`config.mk`:
```
export PLATFORM = asap7
export DESIGN_NAME = npc_bpred
export DESIGN_NICKNAME = d
export VERILOG_FILES = /design/src/rtl/npc_bpred.sv
export SDC_FILE = /design/constraint.sdc
export NUM_CORES = 2
export LEC_CHECK = 0
export BUFFER_PORTS_ARGS = -buffer_cell BUFx4_ASAP7_75t_R
export CORE_MARGIN = 1.5
export CORE_UTILIZATION = 55
export CORNER = WC
export CTS_BUF_LIST = BUFx4_ASAP7_75t_R BUFx8_ASAP7_75t_R BUFx16f_ASAP7_75t_R
export CTS_CLUSTER_SIZE = 40
export DETAILED_ROUTE_END_ITERATION = 8
export GPL_TIMING_DRIVEN = 0
export PLACE_DENSITY = 0.75
export SLEW_MARGIN = 10
export SYNTH_ARGS = -nofsm -noshare
export SYNTH_HDL_FRONTEND = slang
export SYNTH_SLANG_ARGS = --single-unit
```
`constraint.sdc`:
```
# times in ps, capacitances in fF
create_clock -name clk -period 1910 [get_ports clk]
set_input_delay 286.5 -clock clk [delete_from_list [all_inputs] [get_ports clk]]
set_output_delay 286.5 -clock clk [all_outputs]
set_load 5 [all_outputs]
```
`src/rtl/npc_bpred.sv`:
```
// Next-PC unit with direct-mapped BTB and 2-bit counters for a MIPS pipeline with one delay slot.
// Prediction happens in IF, branch/jump resolution happens in EX, and a mispredict redirects fetch and kills the IF slot.
module npc_bpred #(
  parameter int unsigned ENTRIES = 16,
  parameter int unsigned IDX_W   = 4,
  parameter int unsigned TAG_W   = 8,
  parameter int unsigned CNT_W   = 32
) (
  input  logic             clk,
  input  logic             reset,
  input  logic             fetch_en,
  input  logic [31:0]      pc_f,
  output logic [31:0]      npc_f,
  output logic             pred_taken_f,
  output logic [31:0]      pred_tgt_f,
  output logic             flush_f,
  input  logic             ex_valid,
  input  logic [1:0]       ex_type,
  input  logic [2:0]       ex_cmpop,
  input  logic [31:0]      ex_pc,
  input  logic [31:0]      ex_a,
  input  logic [31:0]      ex_b,
  input  logic [31:0]      ex_imm32,
  input  logic [25:0]      ex_imm26,
  input  logic             ex_pred_taken,
  input  logic [31:0]      ex_pred_tgt,
  output logic [CNT_W-1:0] perf_br,
  output logic [CNT_W-1:0] perf_miss
);

  logic             valid_q [ENTRIES];
  logic             valid_d [ENTRIES];
  logic [TAG_W-1:0] tag_q   [ENTRIES];
  logic [TAG_W-1:0] tag_d   [ENTRIES];
  logic [31:0]      tgt_q   [ENTRIES];
  logic [31:0]      tgt_d   [ENTRIES];
  logic [1:0]       cnt_q   [ENTRIES];
  logic [1:0]       cnt_d   [ENTRIES];

  logic             pend_vld_q, pend_vld_d;
  logic [31:0]      pend_tgt_q, pend_tgt_d;
  logic [CNT_W-1:0] perf_br_q, perf_br_d;
  logic [CNT_W-1:0] perf_miss_q, perf_miss_d;

  logic [IDX_W-1:0] idx_f, idx_x;
  logic [TAG_W-1:0] tag_f, tag_x;
  logic             hit_f, hit_x;
  logic             br_taken;
  logic [31:0]      actual_x, predicted_x;
  logic             mispred;

  assign idx_f = pc_f[IDX_W+1:2];
  assign tag_f = pc_f[IDX_W+TAG_W+1:IDX_W+2];
  assign idx_x = ex_pc[IDX_W+1:2];
  assign tag_x = ex_pc[IDX_W+TAG_W+1:IDX_W+2];
  assign hit_f = valid_q[idx_f] && (tag_q[idx_f] == tag_f);
  assign hit_x = valid_q[idx_x] && (tag_q[idx_x] == tag_x);

  always_comb begin
    br_taken = 1'b0;
    case (ex_cmpop)
      3'd0:    br_taken = (ex_a == ex_b);
      3'd1:    br_taken = (ex_a != ex_b);
      3'd2:    br_taken = ex_a[31] || (ex_a == '0);
      3'd3:    br_taken = !ex_a[31] && (ex_a != '0);
      3'd4:    br_taken = ex_a[31];
      3'd5:    br_taken = !ex_a[31];
      default: br_taken = 1'b0;
    endcase

    actual_x = ex_a;
    case (ex_type)
      2'd0:    actual_x = br_taken ? (ex_pc + 32'd4 + (ex_imm32 << 2)) : (ex_pc + 32'd8);
      2'd1:    actual_x = {ex_pc[31:28], ex_imm26, 2'b00};
      default: actual_x = ex_a;
    endcase

    predicted_x = ex_pred_taken ? ex_pred_tgt : (ex_pc + 32'd8);
    mispred     = ex_valid && (actual_x != predicted_x);
  end

  // The delay-slot fetch does not make its own prediction, so the pending redirect is never stacked.
  always_comb begin
    pred_taken_f = !pend_vld_q && hit_f && cnt_q[idx_f][1];
    pred_tgt_f   = hit_f ? tgt_q[idx_f] : '0;
    flush_f      = mispred;
    if (mispred)         npc_f = actual_x;
    else if (pend_vld_q) npc_f = pend_tgt_q;
    else                 npc_f = pc_f + 32'd4;
  end

  always_comb begin
    pend_vld_d = pend_vld_q;
    pend_tgt_d = pend_tgt_q;
    if (mispred) begin
      pend_vld_d = 1'b0;
    end else if (fetch_en) begin
      if (pend_vld_q) begin
        pend_vld_d = 1'b0;
      end else if (pred_taken_f) begin
        pend_vld_d = 1'b1;
        pend_tgt_d = pred_tgt_f;
      end
    end
  end

  always_comb begin
    valid_d = valid_q;
    tag_d   = tag_q;
    tgt_d   = tgt_q;
    cnt_d   = cnt_q;
    if (ex_valid) begin
      case (ex_type)
        2'd0: begin
          if (hit_x) begin
            if (br_taken) begin
              tgt_d[idx_x] = actual_x;
              if (cnt_q[idx_x] != 2'b11) cnt_d[idx_x] = cnt_q[idx_x] + 2'd1;
            end else if (cnt_q[idx_x] != 2'b00) begin
              cnt_d[idx_x] = cnt_q[idx_x] - 2'd1;
            end
          end else if (br_taken) begin
            valid_d[idx_x] = 1'b1;
            tag_d[idx_x]   = tag_x;
            tgt_d[idx_x]   = actual_x;
            cnt_d[idx_x]   = 2'b10;
          end
        end
        2'd1: begin
          valid_d[idx_x] = 1'b1;
          tag_d[idx_x]   = tag_x;
          tgt_d[idx_x]   = actual_x;
          cnt_d[idx_x]   = 2'b11;
        end
        default: ;
      endcase
    end
  end

  always_comb begin
    perf_br_d   = perf_br_q;
    perf_miss_d = perf_miss_q;
    if (ex_valid && (perf_br_q != '1))  perf_br_d   = perf_br_q + CNT_W'(1);
    if (mispred && (perf_miss_q != '1)) perf_miss_d = perf_miss_q + CNT_W'(1);
  end

  assign perf_br   = perf_br_q;
  assign perf_miss = perf_miss_q;

  always_ff @(posedge clk or negedge reset) begin
    if (!reset) begin
      for (int unsigned i = 0; i < ENTRIES; i++) begin
        valid_q[i] <= 1'b0;
        tag_q[i]   <= '0;
        tgt_q[i]   <= '0;
        cnt_q[i]   <= 2'b01;
      end
      pend_vld_q  <= 1'b0;
      pend_tgt_q  <= '0;
      perf_br_q   <= '0;
      perf_miss_q <= '0;
    end else begin
      valid_q     <= valid_d;
      tag_q       <= tag_d;
      tgt_q       <= tgt_d;
      cnt_q       <= cnt_d;
      pend_vld_q  <= pend_vld_d;
      pend_tgt_q  <= pend_tgt_d;
      perf_br_q   <= perf_br_d;
      perf_miss_q <= perf_miss_d;
    end
  end

endmodule

```
==> results.md <==
* Comb pwr share at roughly a third
* Family with the most delay on the worst path: simple AND/OR/NAND/NOR gates
* Vias per cell at 8.595
* Setup Fix Bufs, Post-CTS at 0
* Grt ovf at 0
* Worst VDD drop at approximately 0.0011 V
* PnR worst setup slack at about 120 ps
* CP startpoint kind: input pin
* H-Tree Depth at 2
* Critical-path maximum fanout at 10
* Critical Path Start: ex_a[28]
* Pwr Density at 1402 mW/mm²
* RSZ-0062 raised after global routing: false
* WP buf/inv at 6
* Actual slew at the worst max-slew pin at ~230 ps
* Placed Cells at 7152
* Crit share post-route at between 90% and 100%
* Die width at 40.30 µm
* WS Path Type: input pin to primary output
* Setup WS pre-CTS at 126.6 ps
* Largest family of logic cells by synthesized area: compound AO/OA/AOI/OAI gates
* Pint at roughly 800 µW
* Routed wl M3 at ~12000 µm
* XOR/XNOR share of the synthesized area at between 5 and 6%
* Critical Path Stages at 20
* Clk sinks at ~800
* Most frequent cell after synthesis: DFFASRHQNx1
* CP max stage cell: OR4x1
* Seq/Total Area, Yosys at about 40%
* Iteration-0 DRC Markers at 1641
* Synth Register Bits at around 800
* Number of global-route vias before repair at ~53000
* Critical Path Max Stage Delay at about 110 ps
* Simple-gate area share of the yosys netlist at a little under a quarter
* DRT Wirelength at 24980 µm
* Cts bufs inserted at 46
* PortBufs at ~320
* Layout Cells excl Fill at approximately 7200
* R2r setup slk at around 900 ps
* Layout Skew at approximately 22 ps
* Synth warnings at 1
* Reg2reg end: perf_miss[10]
* Most used DFF post-synth: DFFASRHQNx1
* CP Data Required Time at 1624 ps
* Hold Fails Final Rpt at 0
* CTS tree: done
* Vias at between 60000 and 70000
* Psw at 405.5 µW
* Antenna viol nets, final at 0
* Asr flop ratio synth at between 90% and 100%
* Endpoints failing setup at 0
* Slew headroom at between 20% and 30%
* Synth top area share at roughly two fifths
* Area leader, netlist: DFFASRHQNx1
* Die H at ~40 µm
* Status: finished clean
* Core Util, Final at 62.80%
* Root Driver: BUFx8
* Post-Syn Instances at roughly 5700
* Row cnt at about 140
* CTS clk-pin slew, worst paths at about 22 ps
* Syn Std Cell Area at 765.3 µm²
* Maxcap violations at 0
* DRT Pass-1 Iters at 5
* Highest routed layer: M7
* Adder-Cell Fraction of Synth Area at less than 1%
* Largest net degree at the start of global routing at between 90 and 100
* Nets at 7088
* Starting Density at a little under three fifths
* M4 WL at approximately 4400 µm
* First-pass GRT wire length at around 35000 µm
* Hold Path Class: flip-flop to flip-flop
* Post-route total power at 1.213 mW
* Synth top area cells: DFFASRHQNx1, NAND2x1, OA211x2
* Worst reg2reg path depth at 14
* Sw Ratio at 33.42%
* Gr usage total at 17.78%
* HPWL Detailed at approximately 20000 µm
* Hold Slack at ~80 ps
* Post-CTS Hold Buffers at 0
* Crit path time final at approximately 1800 ps
* DRC at 0
* Skew-Pair Late Insertion Delay at about 160 ps
* Layout cell share with drive strength beyond 1 at 37.43%
* Post-CTS Resized at 0
* Final Slew Violations at 0
* Avg Inst Size Synth at between 0.1 and 0.15 µm²
* Diode count at 0
* CTS max path bufs at 3
* Final GP Congestion at ~0.67
* DRT M2 WL at between 7000 and 8000 µm
* CP Cell Sequence: BUFx4 -> XOR2x2 -> OR4x1 -> OR5x1 -> OR3x1 -> OR5x1 -> AND3x1 -> BUFx3 -> BUFx4f -> OA33x2 -> NAND2x1 -> XOR2x2 -> OR2x2 -> OR5x1 -> OR4x1 -> NAND2x2 -> BUFx3 -> BUFx3 -> OAI21x1 -> BUFx4
* Fmax at 559.7 MHz
* Critical Path AT at 1500 ps
* Die area at around 0.0016 mm²
* Clock power frac at a little under a quarter
* Post-synthesis compound-gate area fraction at roughly a quarter
* WL/cell at between 3 and 4 µm
* IO Count at around 360
* Synth cell types at 47
* Reg-to-reg critical path startpoint: perf_miss[0]
* Crit path to: npc_f[6]
* LEAKAGE at just under 9000 nW
* Area Growth Syn to Fin at 13.10%
* Crit. End Element: primary output
* Core Footprint at 0.001378 mm²
* Top cells by count, synth: DFFASRHQNx1, NAND2x1, BUFx2
* Sequential group share of total power at about 43%
-- worst register-to-register path: stages, from the launching register on --
cell	delay [ps]
DFFASRHQNx1	115
OR4x1	76
OR3x1	58
OR4x1	72
OR3x1	61
OR4x1	76
OR5x1	91
OR2x2	57
OR5x1	86
OR3x1	54
OR2x2	42
NOR2x1	51
BUFx2	72
OR5x1	52
XNOR2x2	35
-- kinds of logic after synthesis --
kind of cell,count (synthesis)
AO/OA/AOI/OAI,1725
XOR/XNOR,272
adder cells (fa/ha/maj),18
buffers and inverters,939
flip-flops,785
other,1
AND/OR/NAND/NOR,1953
-- power groups by stage --
stage / registers, mW / clock network (mW) / logic [mW]
2_1_floorplan: 0.513 / 0 / 0.317
3_3_place_gp: 0.530 / 0 / 0.396
3_5_place_dp: 0.522 / 0 / 0.403
4_1_cts: 0.515 / 0.283 / 0.405
5_1_grt: 0.520 / 0.296 / 0.423
6_report: 0.516 / 0.286 / 0.411
-- per-layer routing --
layer | up-vias | track usage (%)
M2 | 34270 | 38.63
M5 | 37 | 6.015
M7 | - | 0
M6 | 8 | 0
M4 | 723 | 7.349
M3 | 6334 | 35.62
M1 | 20820 | -
-- metrics by stage --
stage	area, µm²	setup TNS (ps)
after CTS	865.4	0
after global placement	842.5	-1695
after detailed placement	847.0	0
final	865.6	0
after floorplan	799.6	0
after global routing	865.6	0
-- registers in the layout (all words and copies together) (netlist names) --
| register | flops |
|---|---|
| valid_q | 16 |
| tag_q | 128 |
| pend_tgt_q | 32 |
| perf_br | 32 |
| tgt_q | 512 |
| perf_miss | 32 |
| pend_vld_q | 1 |
| cnt_q | 32 |
-- cells in the final DEF, fill, tap and decap left out, drive strengths merged, types with 5 or more instances in the layout --
| cell type | synthesis | final |
|---|---|---|
| DFFASRHQN | 785 | 785 |
| OR3 | 220 | 220 |
| OA21 | 393 | 393 |
| NAND2 | 648 | 648 |
| AOI21 | 262 | 262 |
| TIEHI | 1 | 785 |
| OA211 | 374 | 374 |
| AO22 | 23 | 23 |
| MAJ | 17 | 17 |
| NOR3 | 10 | 10 |
| AND4 | 56 | 56 |
| AO32 | 46 | 46 |
| AOI211 | 5 | 5 |
| BUF | 511 | 901 |
| OR2 | 89 | 89 |
| XOR2 | 85 | 85 |
| AND2 | 478 | 478 |
| OA31 | 8 | 8 |
| AND3 | 114 | 114 |
| AO31 | 10 | 10 |
| NAND3 | 5 | 5 |
| AOI22 | 20 | 20 |
| OAI21 | 125 | 125 |
| NOR2 | 233 | 233 |
| XNOR2 | 187 | 187 |
| AO221 | 41 | 41 |
| AND5 | 21 | 21 |
| OR4 | 56 | 56 |
| OAI22 | 20 | 20 |
| AO21 | 384 | 384 |
| OR5 | 23 | 23 |
| INV | 428 | 452 |
| OA22 | 7 | 7 |
-- worst min path at each step --
stage	startpoint	endpoint	slack [ps]	cells after the start
2_1_floorplan	tgt_q[327]	tgt_q[327]	79	1
3_3_place_gp	tgt_q[335]	tgt_q[335]	82	1
3_5_place_dp	tgt_q[334]	tgt_q[334]	83	1
4_1_cts	tgt_q[334]	tgt_q[334]	82	1
5_1_grt	tgt_q[327]	tgt_q[327]	85	1
6_report	tgt_q[334]	tgt_q[334]	81	1
-- cell type report --
cell class,instances,area [µm²]
multi-input cells,3968,411.0
clock inverters,26,2.639
well taps,343,10.00
repair buffers,334,37.54
inverters,428,18.74
flip-flops and latches,785,297.6
plain buffers,511,37.95
fillers,7451,512.7
clock buffers,56,15.78
tie cells,785,34.34
Note: power is estimated with default switching activity, not from simulation.
